### src/rtl/cpu_arb_pkg.sv
// Shared encodings and constants for the unified instruction/data memory arbiter.
// Imported by unified_mem_arbiter and arb_watchdog.
package cpu_arb_pkg;

    typedef enum logic [1:0] {
        IDLE = 2'b00,
        BUSY = 2'b01,
        RESP = 2'b10
    } arb_state_e;

    typedef enum logic {
        GNT_IF = 1'b0,
        GNT_D  = 1'b1
    } arb_gnt_e;

    localparam logic [31:0] ARB_ABORT_DATA = 32'hDEADBEEF;

    // Memory is word-addressed on the bus side; byte offset bits are dropped.
    function automatic logic [31:0] word_align(input logic [31:0] byte_addr);
        return byte_addr & 32'hFFFF_FFFC;
    endfunction

endpackage

### src/rtl/arb_watchdog.sv
// BUSY-phase timeout counter: restarts on start, stops on ack or expiry.
// Only instantiated when UNIFIED_MEM_ARB_TIMEOUT_EN is defined.
module arb_watchdog
    import cpu_arb_pkg::*;
#(
    parameter int TIMEOUT = 64
) (
    input  logic clk,
    input  logic rst,
    input  logic start,
    input  logic ack,
    output logic expire
);

    localparam int CNT_W = (TIMEOUT > 1) ? $clog2(TIMEOUT) : 1;
    localparam logic [CNT_W-1:0] LAST = CNT_W'(TIMEOUT - 1);

    logic             run_r;
    logic [CNT_W-1:0] cnt_r;

    // cnt_r holds the number of completed BUSY cycles; expiry fires in the TIMEOUT-th one.
    assign expire = run_r & (cnt_r == LAST);

    // Run/count state: cleared on every new grant so each access gets a full window.
    always_ff @(posedge clk or negedge rst) begin
        if (!rst) begin
            run_r <= 1'b0;
            cnt_r <= {CNT_W{1'b0}};
        end else if (start) begin
            run_r <= 1'b1;
            cnt_r <= {CNT_W{1'b0}};
        end else if (run_r && (ack || expire)) begin
            run_r <= 1'b0;
            cnt_r <= {CNT_W{1'b0}};
        end else if (run_r) begin
            cnt_r <= cnt_r + CNT_W'(1);
        end else begin
            cnt_r <= cnt_r;
        end
    end

endmodule

### src/rtl/unified_mem_arbiter.sv
// Arbitrates IF and MEM stage access to one single-port unified memory.
// Optional BUSY timeout/abort enabled by defining UNIFIED_MEM_ARB_TIMEOUT_EN.
module unified_mem_arbiter
    import cpu_arb_pkg::*;
#(
    parameter int MAX_D_GRANTS = 4,
    parameter int TIMEOUT      = 64
) (
    input  logic        clk,
    input  logic        rst,
    input  logic        if_req,
    input  logic [31:0] if_addr,
    output logic [31:0] if_inst,
    output logic        if_ready,
    output logic        if_stall,
    input  logic        d_req,
    input  logic        d_we,
    input  logic [31:0] d_addr,
    input  logic [31:0] d_wdata,
    output logic [31:0] d_rdata,
    output logic        d_ready,
    output logic        d_stall,
    output logic        mem_req,
    output logic        mem_we,
    output logic [31:0] mem_addr,
    output logic [31:0] mem_wdata,
    input  logic [31:0] mem_rdata,
    input  logic        mem_ack,
    output logic        err
);

    localparam int CNT_W = $clog2(MAX_D_GRANTS + 1);
    localparam logic [CNT_W-1:0] D_LIMIT = CNT_W'(MAX_D_GRANTS);

    arb_state_e       state_r;
    arb_gnt_e         gnt_r;
    logic [CNT_W-1:0] dcnt_r;
    logic             grant_s;
    logic             win_if_s;
    logic             expire_s;
    logic [31:0]      rsp_data_s;

    // Data has priority unless it has already taken MAX_D_GRANTS in a row past a waiting fetch.
    assign grant_s    = (state_r == IDLE) & (if_req | d_req);
    assign win_if_s   = if_req & (~d_req | (dcnt_r == D_LIMIT));
    assign rsp_data_s = mem_ack ? mem_rdata : ARB_ABORT_DATA;

    assign if_stall = if_req & ~if_ready;
    assign d_stall  = d_req & ~d_ready;

`ifdef UNIFIED_MEM_ARB_TIMEOUT_EN
    arb_watchdog #(
        .TIMEOUT (TIMEOUT)
    ) u_watchdog (
        .clk    (clk),
        .rst    (rst),
        .start  (grant_s),
        .ack    (mem_ack),
        .expire (expire_s)
    );
`else
    assign expire_s = 1'b0;
`endif

    // Arbitration FSM with all handshake and response outputs registered.
    always_ff @(posedge clk or negedge rst) begin
        if (!rst) begin
            state_r   <= IDLE;
            gnt_r     <= GNT_IF;
            dcnt_r    <= {CNT_W{1'b0}};
            mem_req   <= 1'b0;
            mem_we    <= 1'b0;
            mem_addr  <= 32'h0;
            mem_wdata <= 32'h0;
            if_inst   <= 32'h0;
            d_rdata   <= 32'h0;
            if_ready  <= 1'b0;
            d_ready   <= 1'b0;
            err       <= 1'b0;
        end else begin
            case (state_r)
                IDLE: begin
                    if_ready <= 1'b0;
                    d_ready  <= 1'b0;
                    if (grant_s) begin
                        state_r <= BUSY;
                        mem_req <= 1'b1;
                        if (win_if_s) begin
                            gnt_r     <= GNT_IF;
                            mem_addr  <= word_align(if_addr);
                            mem_we    <= 1'b0;
                            mem_wdata <= 32'h0;
                            dcnt_r    <= {CNT_W{1'b0}};
                        end else begin
                            gnt_r     <= GNT_D;
                            mem_addr  <= word_align(d_addr);
                            mem_we    <= d_we;
                            mem_wdata <= d_wdata;
                            if (if_req) begin
                                dcnt_r <= dcnt_r + CNT_W'(1);
                            end else begin
                                dcnt_r <= {CNT_W{1'b0}};
                            end
                        end
                    end else begin
                        state_r <= IDLE;
                    end
                end
                BUSY: begin
                    // A real ack always beats a same-cycle expiry.
                    if (mem_ack || expire_s) begin
                        state_r <= RESP;
                        mem_req <= 1'b0;
                        mem_we  <= 1'b0;
                        if (!mem_ack) begin
                            err <= 1'b1;
                        end
                        if (gnt_r == GNT_IF) begin
                            if_inst  <= rsp_data_s;
                            if_ready <= 1'b1;
                        end else begin
                            d_ready <= 1'b1;
                            if (!mem_we) begin
                                d_rdata <= rsp_data_s;
                            end
                        end
                    end else begin
                        state_r <= BUSY;
                    end
                end
                RESP: begin
                    state_r  <= IDLE;
                    if_ready <= 1'b0;
                    d_ready  <= 1'b0;
                end
                default: begin
                    state_r  <= IDLE;
                    mem_req  <= 1'b0;
                    mem_we   <= 1'b0;
                    if_ready <= 1'b0;
                    d_ready  <= 1'b0;
                end
            endcase
        end
    end

endmodule

### config.mk
export PLATFORM = asap7
export DESIGN_NAME = unified_mem_arbiter
export DESIGN_NICKNAME = d
export VERILOG_FILES = /design/src/rtl/cpu_arb_pkg.sv /design/src/rtl/arb_watchdog.sv /design/src/rtl/unified_mem_arbiter.sv
export SDC_FILE = /design/constraint.sdc
export NUM_CORES = 1
export LEC_CHECK = 0
export ABC_AREA = 1
export BUFFER_PORTS_ARGS = -buffer_cell BUFx4_ASAP7_75t_R
export CAP_MARGIN = 10
export CORE_MARGIN = 0.75
export CORE_UTILIZATION = 48
export CORNER = BC
export CTS_BUF_LIST = BUFx8_ASAP7_75t_R
export CTS_CLUSTER_SIZE = 40
export DETAILED_ROUTE_END_ITERATION = 16
export PLACE_DENSITY = 0.8
export SKIP_LAST_GASP = 1
export SLEW_MARGIN = 20
export SYNTH_ARGS = -nofsm -noshare
export SYNTH_HDL_FRONTEND = slang
export SYNTH_SLANG_ARGS = --single-unit
### constraint.sdc
# times in ps, capacitances in fF
create_clock -name clk -period 185 [get_ports clk]
set_clock_uncertainty 15 [all_clocks]
set_input_delay 46.25 -clock clk [delete_from_list [all_inputs] [get_ports clk]]
set_output_delay 46.25 -clock clk [all_outputs]
set_load 3 [all_outputs]
After elaboration in Yosys (flattened, before gate mapping)
Index checks and enable logic that the tools add are counted.
{ "classes": {"mux": 20, "bitwise": 12, "addsub": 1, "reduce_logical": 7, "eq_ne": 7} }
{ "ops": {"columns": ["cell", "count"], "rows": [
  ["$mux W32", 2],
  ["$mux W1", 12],
  ["$ne A2 B2 Y1 const B", 4],
  ["$mux W3", 2],
  ["$not A1 Y1", 6],
  ["$pmux W1 S3", 2],
  ["$reduce_and A2 Y1", 3],
  ["$reduce_and A3 Y1", 2],
  ["$and A1 B1 Y1", 4],
  ["$pmux W2 S2", 1],
  ["$reduce_and A4 Y1", 1],
  ["$add A3 B1 Y3 const B", 1],
  ["$eq A3 B3 Y1 const B", 1],
  ["$eq A2 B1 Y1 const B", 1],
  ["$eq A2 B2 Y1 const B", 1],
  ["$logic_not A2 Y1", 1],
  ["$mux W2", 1],
  ["$or A1 B1 Y1", 2]
]} }
{ "totals": {"out_inout_bits": 135, "regBits": 138, "inputBits": 134, "word_cells": 58} }

Longest topological paths before layout
Gate-level depths: netlist of run 1.
{ "depth": {"depth_word": 6, "depth_mapped": 7} }

Least setup slack after synthesis of run 1
Ideal clock, no wire load.
{ "synth_path": {"path_type": "reg-to-reg", "from": "register state_r[0]", "to": "register mem_addr[10]", "setup_slack_ps": -2.5, "arrival_ps": 157.4, "setup_time_ps": 15.1, "required_ps": 154.9, "stages_incl_launch_ff": 8, "cell_sequence": "DFFASRHQNx1 > NAND2x1 > NOR2x1 > INVx1 > BUFx3 > BUFx4f > AOI21x1 > AOI21x1"} }
{ "synth_between": {"elab_chain_cells": 3} }
{ "synth_lines": {"columns": ["item", "line_no", "source"], "rows": [
  ["start: declaration", "unified_mem_arbiter.sv:35", "arb_state_e state_r;"],
  ["start signal: assignment", "unified_mem_arbiter.sv:68", "state_r <= IDLE;"],
  ["start signal: assignment", "unified_mem_arbiter.sv:86", "state_r <= BUSY;"],
  ["start signal: assignment", "unified_mem_arbiter.sv:106", "state_r <= IDLE;"],
  ["$logic_not A2 Y1 (*)", "unified_mem_arbiter.sv:44, unified_mem_arbiter.sv:81", null],
  ["$and A1 B1 Y1", "unified_mem_arbiter.sv:44", "assign grant_s = (state_r == IDLE) & (if_req | d_req);"],
  ["$reduce_and A2 Y1 (no source line) (*)", null, null],
  ["end signal: assignment", "unified_mem_arbiter.sv:90", "mem_addr <= word_align(if_addr);"],
  ["end signal: assignment", "unified_mem_arbiter.sv:96", "mem_addr <= word_align(d_addr);"],
  ["end: declaration", "unified_mem_arbiter.sv:25", "output logic [31:0] mem_addr,"]
]} }
Every way passes the cells marked *; elsewhere a longest branch is shown, timed or not.
A chain may end at the register's enable or synchronous reset.

Worst setup path after layout of run 1
{ "layout_path": {"from": "register state_r[0]", "to": "register d_rdata[23]"} }
{ "layout_between": {"elab_chain_cells": 2} }
{ "layout_lines": {"columns": ["item", "line_no", "source"], "rows": [
  ["$eq A2 B1 Y1", "unified_mem_arbiter.sv:81", "case (state_r)"],
  ["$reduce_and A4 Y1 (no source line)", null, null],
  ["end signal: assignment", "unified_mem_arbiter.sv:124", "d_rdata <= rsp_data_s;"],
  ["end: declaration", "unified_mem_arbiter.sv:20", "output logic [31:0] d_rdata,"]
]} }
Every way passes these cells.

==> results of run 1 <==
## state kept, by name (all words and copies together) (netlist names)
name / cells
mem_req: 1
d_rdata: 32
gnt_r: 1
state_r: 2
d_ready: 1
if_inst: 32
dcnt_r: 3
mem_we: 1
if_ready: 1
mem_addr: 30
mem_wdata: 32
## cell usage after synthesis, types with 2 or more instances
library cell,n,area (sq um)
BUFx4f,3,0.350
AOI21x1,60,7.00
AND3x1,2,0.175
AO21x1,2,0.175
OAI21x1,38,4.43
OR4x1,2,0.204
BUFx2,12,0.875
AND2x2,3,0.262
NAND2x1,131,11.5
DFFASRHQNx1,136,51.6
NOR2x1,39,3.41
BUFx3,18,1.57
BUFx6f,3,0.437
INVx2,3,0.175
NAND2x2,3,0.437
INVx1,167,7.30
OA21x2,65,6.63
## cells by family (layout without fill, tap and decap cells)
logic type	count (synthesis)	in the layout	share of synthesized area, %
AND/OR/NAND/NOR	181	183	16.7
XOR/XNOR	2	2	0.330
flip-flops	136	136	53.0
AO/OA/AOI/OAI	166	166	18.9
other	2	139	0.0899
buffers and inverters	206	653	11.0
## stage by stage
stage	cell area (sq um)	hold slack, ps	instances	power (mW)	utilization, %
2_1_floorplan	103	14.3	830	4.42	-
3_3_place_gp	135	31.4	1208	5.68	67.8
3_5_place_dp	135	31.8	1208	5.71	67.8
4_1_cts	143	0.341	1284	6.74	71.9
5_1_grt	155	0.145	1383	7.68	77.7
6_report	155	2.12	1383	7.45	77.7
## cell type report
type	instances	share of cell area, %
sequential	136	33.3
timing repair buffer	452	29.9
multi-input combinational	351	23.3
inverter	170	4.86
tie	139	3.92
tap	104	1.96
clock buffer	17	1.92
clock inverter	14	0.912
## layer usage
| layer | part of all wire [%] | track usage (%) | vias up |
|---|---|---|---|
| M1 | - | - | 3065 |
| M6 | 0 | 0 | 0 |
| M2 | 32 | 22.8 | 4283 |
| M3 | 50 | 21.5 | 593 |
| M4 | 11 | 4.14 | 189 |
| M5 | 7.3 | 5.74 | 2 |
| M7 | 0 | 0 | - |
## repair_timing
| action | in CTS | in global routing |
|---|---|---|
| hold endpoints to repair | 56 | 4 |
| gates resized for setup | 14 | 103 |
| hold buffers | 31 | 3 |
| gates cloned | 0 | 15 |
| setup buffers | 14 | 81 |
| setup endpoints to repair | 63 | 239 |
| pin swaps | 3 | 5 |
## power groups by stage
stage	clock, mW	sequential, mW	combinational (mW)
2_1_floorplan	0	2.16	2.26
3_3_place_gp	0	2.17	3.51
3_5_place_dp	0	2.18	3.53
4_1_cts	0.940	2.15	3.66
5_1_grt	0.979	2.15	4.55
6_report	0.934	2.12	4.39
## how the worst max path moves through the flow
stage / start / to / slack (ps) / depth (start not counted)
after CTS: state_r[0] / d_rdata[7] / -4 / 6
after detailed placement: d_req / mem_addr[22] / -6 / 7
after global placement: mem_ack / d_rdata[7] / -6 / 6
after floorplan: state_r[0] / mem_addr[10] / -2 / 7
after global routing: if_inst[10] / if_inst[10] / -6 / 2
final: state_r[0] / d_rdata[23] / -2 / 6
## worst register-to-register path, stage delays in order (launching register included)
cell         delay, ps
DFFASRHQNx1         53
BUFx3               21
NOR2x2              14
NAND3x2             18
BUFx6f              25
NAND2x1             12
OA21x2              16
==> results.sh, run 1 <==
export IMPL_status="finished, violations left"
export IMPL_violations="setup timing"
export IMPL_worst_slew_pin_slew_ps=72.8
export IMPL_fmax_mhz=5340
export IMPL_initial_core_util_pct=48.8
export IMPL_async_flop_share_pct=100
export IMPL_reg2reg_depth=6
export IMPL_grtUsageTotal_pct=10.9
export IMPL_start_kind="register"
export IMPL_maxSlewViolCount=0
export IMPL_drt_vias_per_instance=5.88
export IMPL_synth_warnings=1
export IMPL_clockRootBuffer="BUFx8"
export IMPL_final_common_cell="BUFx4"
export IMPL_combPwrFrac_pct=58.9
export IMPL_ys_flop_type="DFFASRHQNx1"
export IMPL_cp_buffers_inverters=2
export IMPL_p_clk_share_pct=12.5
export IMPL_power_leakage_nw=87.3
export IMPL_port_buffers=261
export IMPL_p_switching_mw=2.81
export IMPL_rows=52
export IMPL_hold_class="input pin to register"
export IMPL_holdPathEnd="d_rdata[22]"
export IMPL_synthCells=693
export IMPL_syn_to_final_growth_pct=59.3
export IMPL_path_cells="BUFx3 -> NOR2x2 -> NAND3x2 -> BUFx6f -> NAND2x1 -> OA21x2"
export IMPL_cts_buffers=17
export IMPL_reg2reg_slack_ps=-2
export IMPL_swShare_pct=37.7
export IMPL_cp_required_ps=204
export IMPL_finalSetupViolCount=31
export IMPL_fin_ws_ps=-2.41
export IMPL_num_vias=8132
export IMPL_hp_start="mem_rdata[22]"
export IMPL_cp_arrival_ps=206
export IMPL_p_int_mw=4.64
export IMPL_timing_rr_start="state_r[0]"
export IMPL_crit_fanout=12
export IMPL_h_tree_depth=4
export IMPL_fin_tns_setup_ps=-30.7
export IMPL_io_pins=269
export IMPL_grt_pass1_wl_microns=3480
export IMPL_synth_ff_latch_count=136
export IMPL_nets=1401
export IMPL_crit_slowest_cell="DFFASRHQNx1"
export IMPL_clkLatencyLatePin_ps=47
export IMPL_r2r_end="d_rdata[23]"
export IMPL_rsz0062_at_grt="true"
export IMPL_die_area_sq_um=248
export IMPL_drtIter0Drc=103
export IMPL_core_area_sq_um=199
export IMPL_wl_per_cell_microns=1.76
export IMPL_hold_depth=2
export IMPL_m2_length_microns=783
export IMPL_grt_max_degree=34
export IMPL_seq_power_share_pct=28.5
export IMPL_gp_congestion=0.562
export IMPL_fin_crit_sh_pct=101
export IMPL_dpl_hpwl_microns=1650
export IMPL_cts_tree="built"
export IMPL_grt_pass1_vias=7483
export IMPL_dr_wl_m4_microns=262
export IMPL_max_cap_violations=0
export IMPL_wirelength_microns=2430
export IMPL_ir_worst_vdd_mv=13.0
export IMPL_cts_sinks=136
export IMPL_drc_errors=0
export IMPL_overflow=0
export IMPL_seq_area_sq_um=51.6
export IMPL_mostFrequentLayoutCells="202 x BUFx4, 165 x INVx1, 136 x DFFASRHQNx1, 136 x TIEHIx1, 122 x NAND2x1"
export IMPL_power_density_nw_per_um2=48000
export IMPL_first_pass_iters=4
export IMPL_clock_path_buffers=2
export IMPL_max_stage_delay_ps=53
export IMPL_m3_length_microns=1210
export IMPL_antenna_left=0
export IMPL_die_x_microns=15.7
export IMPL_die_height_microns=15.7
export IMPL_worst_setup_path_end_kind="register"
export IMPL_max_slew_margin_pct=77.3
export IMPL_ys_seq_area_share_pct=53.0
export IMPL_path_delay_family="flip-flops"
export IMPL_dp_slack_ps=-6.38
export IMPL_clk_pin_slew_ps=15
export IMPL_syn_avg_cell_area_sq_um=0.140
export IMPL_layout_drive_gt1_share_pct=45.0
export IMPL_syn_area_sq_um=97.3
export IMPL_min_period_ps=187
export IMPL_num_antenna_cells=0
export IMPL_crit_type="register to register"
export IMPL_hold_viol=0
export IMPL_synth_distinct_cells=23
export IMPL_nFillCells=914
export IMPL_multi_input_area_sq_um=36.1
No activity file was read; power rests on OpenSTA's default activity.
==> run 2, diff against run 1 <==
Settings changed: CORE_UTILIZATION 48 to 47, CTS_BUF_LIST BUFx8_ASAP7_75t_R to default, PLACE_DENSITY 0.8 to 0.79.
==> results.sh, run 2 (synthesis results as in run 1) <==
export IMPL_status="finished, violations left"
export IMPL_violations="setup timing"
export IMPL_swShare_pct=37.7
export IMPL_hold_viol=0
export IMPL_num_antenna_cells=0
export IMPL_hold_depth=3
export IMPL_drc_errors=0
export IMPL_start_kind="register"
export IMPL_port_buffers=261
export IMPL_max_slew_margin_pct=69.1
export IMPL_max_cap_violations=0
export IMPL_fmax_mhz=4990
export IMPL_nFillCells=599
export IMPL_power_density_nw_per_um2=48100
export IMPL_io_pins=269
export IMPL_syn_to_final_growth_pct=88.5
export IMPL_cts_sinks=136
export IMPL_first_pass_iters=4
export IMPL_drtIter0Drc=171
export IMPL_grt_max_degree=36
export IMPL_drt_vias_per_instance=6.03
export IMPL_wl_per_cell_microns=2.12
export IMPL_mostFrequentLayoutCells="215 x BUFx2, 192 x BUFx3, 146 x INVx1"
export IMPL_grt_pass1_vias=8983
export IMPL_whs_ps=1.33
export IMPL_r2r_end="mem_wdata[15]"
export IMPL_nets=1671
export IMPL_crit_type="register to output pin"
export IMPL_antenna_left=0
export IMPL_clock_path_buffers=2
export IMPL_h_tree_depth=4
export IMPL_hold_class="input pin to register"
export IMPL_dpl_hpwl_microns=1640
export IMPL_fin_crit_sh_pct=108
export IMPL_multi_input_area_sq_um=37.9
export IMPL_finalSetupViolCount=257
export IMPL_cp_required_ps=124
export IMPL_timing_rr_start="state_r[0]"
export IMPL_fin_ws_ps=-15.2
export IMPL_clockRootBuffer="BUFx4"
export IMPL_reg2reg_slack_ps=-13
export IMPL_final_common_cell="BUFx2"
export IMPL_power_leakage_nw=113
export IMPL_p_int_mw=5.50
export IMPL_cts_buffers=17
export IMPL_gp_congestion=0.553
export IMPL_top_regs="d_rdata: 32 flops, if_inst: 32 flops, mem_wdata: 32 flops"
export IMPL_holdPathEnd="if_inst[25]"
export IMPL_finalNonFillerCells=1656
export IMPL_max_stage_delay_ps=44
export IMPL_die_x_microns=15.9
export IMPL_seq_area_sq_um=51.6
export IMPL_initial_core_util_pct=47.3
export IMPL_worst_slew_pin_slew_ps=98.7
export IMPL_rows=53
export IMPL_die_area_sq_um=252
export IMPL_cp_arrival_ps=139
export IMPL_place_inst=1202
export IMPL_crit_slowest_cell="DFFASRHQNx1"
export IMPL_grt_pass1_wl_microns=4360
export IMPL_combPwrFrac_pct=63.1
export IMPL_clkLatencyLatePin_ps=61
export IMPL_seq_power_share_pct=24.5
export IMPL_min_period_ps=200
export IMPL_reg2reg_depth=7
export IMPL_cts_tree="built"
export IMPL_crit_fanout=2
export IMPL_layout_drive_gt1_share_pct=58.3
export IMPL_num_vias=9991
export IMPL_clk_pin_slew_ps=13
export IMPL_path_cells="AND2x2 -> BUFx6f"
export IMPL_rsz0062_at_grt="true"
export IMPL_core_area_sq_um=206
export IMPL_die_height_microns=15.9
export IMPL_maxSlewViolCount=0
export IMPL_ir_worst_vdd_mv=14.8
export IMPL_hp_start="mem_rdata[25]"
export IMPL_grtUsageTotal_pct=13.8
export IMPL_p_clk_share_pct=12.5
export IMPL_wirelength_microns=3510
export IMPL_overflow=0
export IMPL_p_switching_mw=3.32
export IMPL_worst_setup_path_end_kind="output pin"
-- run 2: cell types whose count changed in the layout (fill, tap and decap cells not counted), moves of 16 or more --
cell     delta
BUFx10     +17
BUFx2     +177
BUFx3      +75
BUFx4      -72
BUFx4f     +54
BUFx6f     +27
BUFx8      -16
INVx1      -19
INVx2      +17
NAND2x1    -33
NAND2x2    +32
-- run 2: how the worst max path moves through the flow --
stage               start       endpoint  cells after the start
6_report          d_ready        d_stall                      2
5_1_grt        state_r[0]  mem_wdata[15]                      7
4_1_cts           d_ready        d_stall                      2
3_5_place_dp      mem_ack    if_inst[24]                      6
3_3_place_gp      mem_ack    if_inst[19]                      6
2_1_floorplan  state_r[0]   mem_addr[10]                      7
-- run 2: critical path, delay by kind of cell, from the launching register on --
kind | cells | cell delay (ps)
AND/OR/NAND/NOR | 1 | 19
buffers and inverters | 1 | 13
flip-flops | 1 | 44
-- run 2: through the flow --
| stage | util [%] | area, sq um | setup TNS (ps) | total power, mW | setup slack (ps) |
|---|---|---|---|---|---|
| floorplan | - | 103 | -124 | 4.42 | -2.48 |
| finish | 89.2 | 183 | -1936 | 8.82 | -15.2 |
| detailed placement | 65.6 | 135 | -514 | 5.71 | -8.56 |
| global route | 89.2 | 183 | -3182 | 9.03 | -19.3 |
| global placement | 65.6 | 135 | -447 | 5.68 | -7.96 |
| CTS | 80.5 | 165 | -987 | 7.66 | -15.6 |
-- run 2: power groups by stage --
| stage | registers (mW) | clock network, mW | logic (mW) |
|---|---|---|---|
| 2_1_floorplan | 2.16 | 0 | 2.26 |
| 3_3_place_gp | 2.18 | 0 | 3.50 |
| 3_5_place_dp | 2.18 | 0 | 3.53 |
| 4_1_cts | 2.12 | 1.09 | 4.45 |
| 5_1_grt | 2.18 | 1.14 | 5.71 |
| 6_report | 2.16 | 1.10 | 5.56 |
-- run 2: what timing repair did --
action                                  4_1_cts  5_1_grt
endpoints found under the hold margin       155       40
cloned                                        2       19
setup buffers                               110       77
resized for setup                           158      135
hold buffers                                180       34
endpoints found under the setup margin      211      261
pin swaps                                     2       10
-- run 2: layout make-up --
class                   instances  share of cell area, %
well taps                     106                   1.69
clock inverters                13                  0.747
repair buffers                723                   39.2
tie cells                     139                   3.31
multi-input cells             349                   20.7
flip-flops and latches        136                   28.1
repair inverters                1                 0.0318
clock buffers                  19                   1.97
inverters                     170                   4.25
-- run 2: metal layers --
layer | vias to the layer above | routed length (microns) | global-route usage [%]
M6 | 0 | 0 | 0
M1 | 3604 | - | -
M4 | 220 | 363 | 4.01
M2 | 5311 | 964 | 26.6
M7 | - | 0 | 0
M3 | 856 | 1980 | 30.9
M5 | 0 | 203 | 5.57
==> run 3, diff against run 2 <==
Clock period 185 ps to 165 ps, I/O delays scaled along.
==> results.sh, run 3 (synthesis results as in run 1) <==
export IMPL_status="finished, violations left"
export IMPL_violations="setup timing"
export IMPL_rsz0062_at_grt="true"
export IMPL_totalPowerFinal_mw=10.8
export IMPL_syn_to_final_growth_pct=98.8
export IMPL_finalNonFillerCells=1727
export IMPL_die_height_microns=15.9
export IMPL_seq_power_share_pct=22.8
export IMPL_whs_ps=3.20
export IMPL_post_dp_cell_area_sq_um=136
export IMPL_die_area_sq_um=252
export IMPL_hold_depth=5
export IMPL_grtUsageTotal_pct=18.5
export IMPL_cts_sinks=136
export IMPL_ir_worst_vdd_mv=20.3
export IMPL_reg2reg_depth=9
export IMPL_clock_path_buffers=2
export IMPL_drtIter0Drc=258
export IMPL_grt_pass1_vias=10300
export IMPL_max_cap_violations=0
export IMPL_max_slew_margin_pct=80.5
export IMPL_crit_type="register to register"
export IMPL_p_clk_share_pct=13.0
export IMPL_r2r_end="mem_addr[16]"
export IMPL_io_pins=269
export IMPL_power_leakage_nw=121
export IMPL_fin_ws_ps=-35.4
export IMPL_fmax_mhz=4990
export IMPL_finalSetupViolCount=264
export IMPL_gp_congestion=0.569
export IMPL_p_int_mw=6.65
export IMPL_die_x_microns=15.9
export IMPL_cts_tree="built"
export IMPL_min_period_ps=200
export IMPL_maxSlewViolCount=0
export IMPL_power_density_nw_per_um2=55900
export IMPL_cp_required_ps=198
export IMPL_initial_core_util_pct=47.3
export IMPL_first_pass_iters=4
export IMPL_clk_pin_slew_ps=13
export IMPL_final_common_cell="BUFx2"
export IMPL_clockRootBuffer="BUFx4"
export IMPL_start_kind="register"
export IMPL_crit_fanout=6
export IMPL_h_tree_depth=4
export IMPL_hold_viol=0
export IMPL_dpl_hpwl_microns=1710
export IMPL_worst_setup_path_end_kind="register"
export IMPL_cts_buffers=17
export IMPL_mostFrequentLayoutCells="254 x BUFx2, 217 x BUFx3, 139 x INVx1"
export IMPL_overflow=0
export IMPL_cp_arrival_ps=234
export IMPL_wl_per_cell_microns=2.68
export IMPL_wirelength_microns=4630
export IMPL_swShare_pct=38.5
export IMPL_nets=1742
export IMPL_stdcell_area_sq_um=193
export IMPL_worst_slew_pin_slew_ps=62.5
export IMPL_reg2reg_slack_ps=-35
export IMPL_clkLatencyLatePin_ps=62
export IMPL_p_switching_mw=4.16
export IMPL_layout_drive_gt1_share_pct=63.1
export IMPL_timing_rr_start="state_r[0]"
export IMPL_top_regs="d_rdata: 32 flops, if_inst: 32 flops, mem_wdata: 32 flops"
export IMPL_drt_vias_per_instance=6.60
export IMPL_hp_start="d_wdata[21]"
export IMPL_num_antenna_cells=0
export IMPL_antenna_left=0
export IMPL_drc_errors=0
export IMPL_rows=53
export IMPL_grt_max_degree=31
export IMPL_holdPathEnd="mem_wdata[21]"
export IMPL_hold_class="input pin to register"
export IMPL_port_buffers=261
export IMPL_core_area_sq_um=206
export IMPL_fin_crit_sh_pct=121
export IMPL_grt_pass1_wl_microns=5620
export IMPL_combPwrFrac_pct=64.3
export IMPL_place_inst=1211
export IMPL_dp_slack_ps=-24.4
export IMPL_num_vias=11400
## run 3: power by group through the flow
stage	clock network [mW]	registers, mW	logic (mW)
after floorplan	0	2.42	2.66
after global placement	0	2.44	3.97
after detailed placement	0	2.45	4.00
after CTS	1.36	2.37	5.89
after global routing	1.43	2.48	7.08
final	1.40	2.46	6.95
## run 3: cell type report
cell class / instances / area, sq um
sequential: 136 / 51.6
fill: 465 / 12.1
tap: 106 / 3.09
timing repair inverter: 1 / 0.117
clock buffer: 22 / 4.48
tie: 139 / 6.08
inverter: 170 / 8.02
clock inverter: 10 / 1.15
multi-input combinational: 350 / 40.4
timing repair buffer: 793 / 78.5
## run 3: what timing repair did
item | in CTS | in global routing
setup buffers | 136 | 73
cloned | 23 | 0
gates resized for setup | 286 | 89
pin swaps | 48 | 30
setup endpoints to repair | 264 | 264
endpoints found under the hold margin | 258 | 0
hold buffers | 253 | 0
## run 3: through the flow
step,setup TNS [ps],utilization (%)
after floorplan,-2071,-
after global placement,-2529,66.2
after detailed placement,-2580,66.2
after CTS,-5173,89.3
after global routing,-7650,94.1
final,-6819,94.1
## run 3: routing by layer
metal	track usage (%)	share of wire, %	up-vias	wire length, microns
M4	4.88	13	280	591
M6	0	0	0	0
M7	0	0	-	0
M1	-	-	3747	-
M5	6.42	7.0	0	324
M3	44.1	55	1369	2550
M2	34.0	25	5998	1160
## run 3: worst max-delay path by stage
| stage | slack [ps] | from | end | cells after the start |
|---|---|---|---|---|
| 2_1_floorplan | -21 | state_r[0] | if_inst[0] | 7 |
| 3_3_place_gp | -23 | state_r[0] | mem_addr[17] | 6 |
| 3_5_place_dp | -24 | state_r[0] | mem_addr[16] | 6 |
| 4_1_cts | -32 | d_ready | d_stall | 2 |
| 5_1_grt | -38 | d_ready | d_ready | 2 |
| 6_report | -35 | state_r[0] | mem_addr[16] | 9 |
## run 3: critical path: stages (launching register included)
cell and delay (ps):
DFFASRHQNx1 49, BUFx3 20, NAND2x2 11, NOR2x2 10
BUFx6f 17, BUFx6f 14, INVx6 8, BUFx12f 14
AOI21x1 10, AOI21x1 11
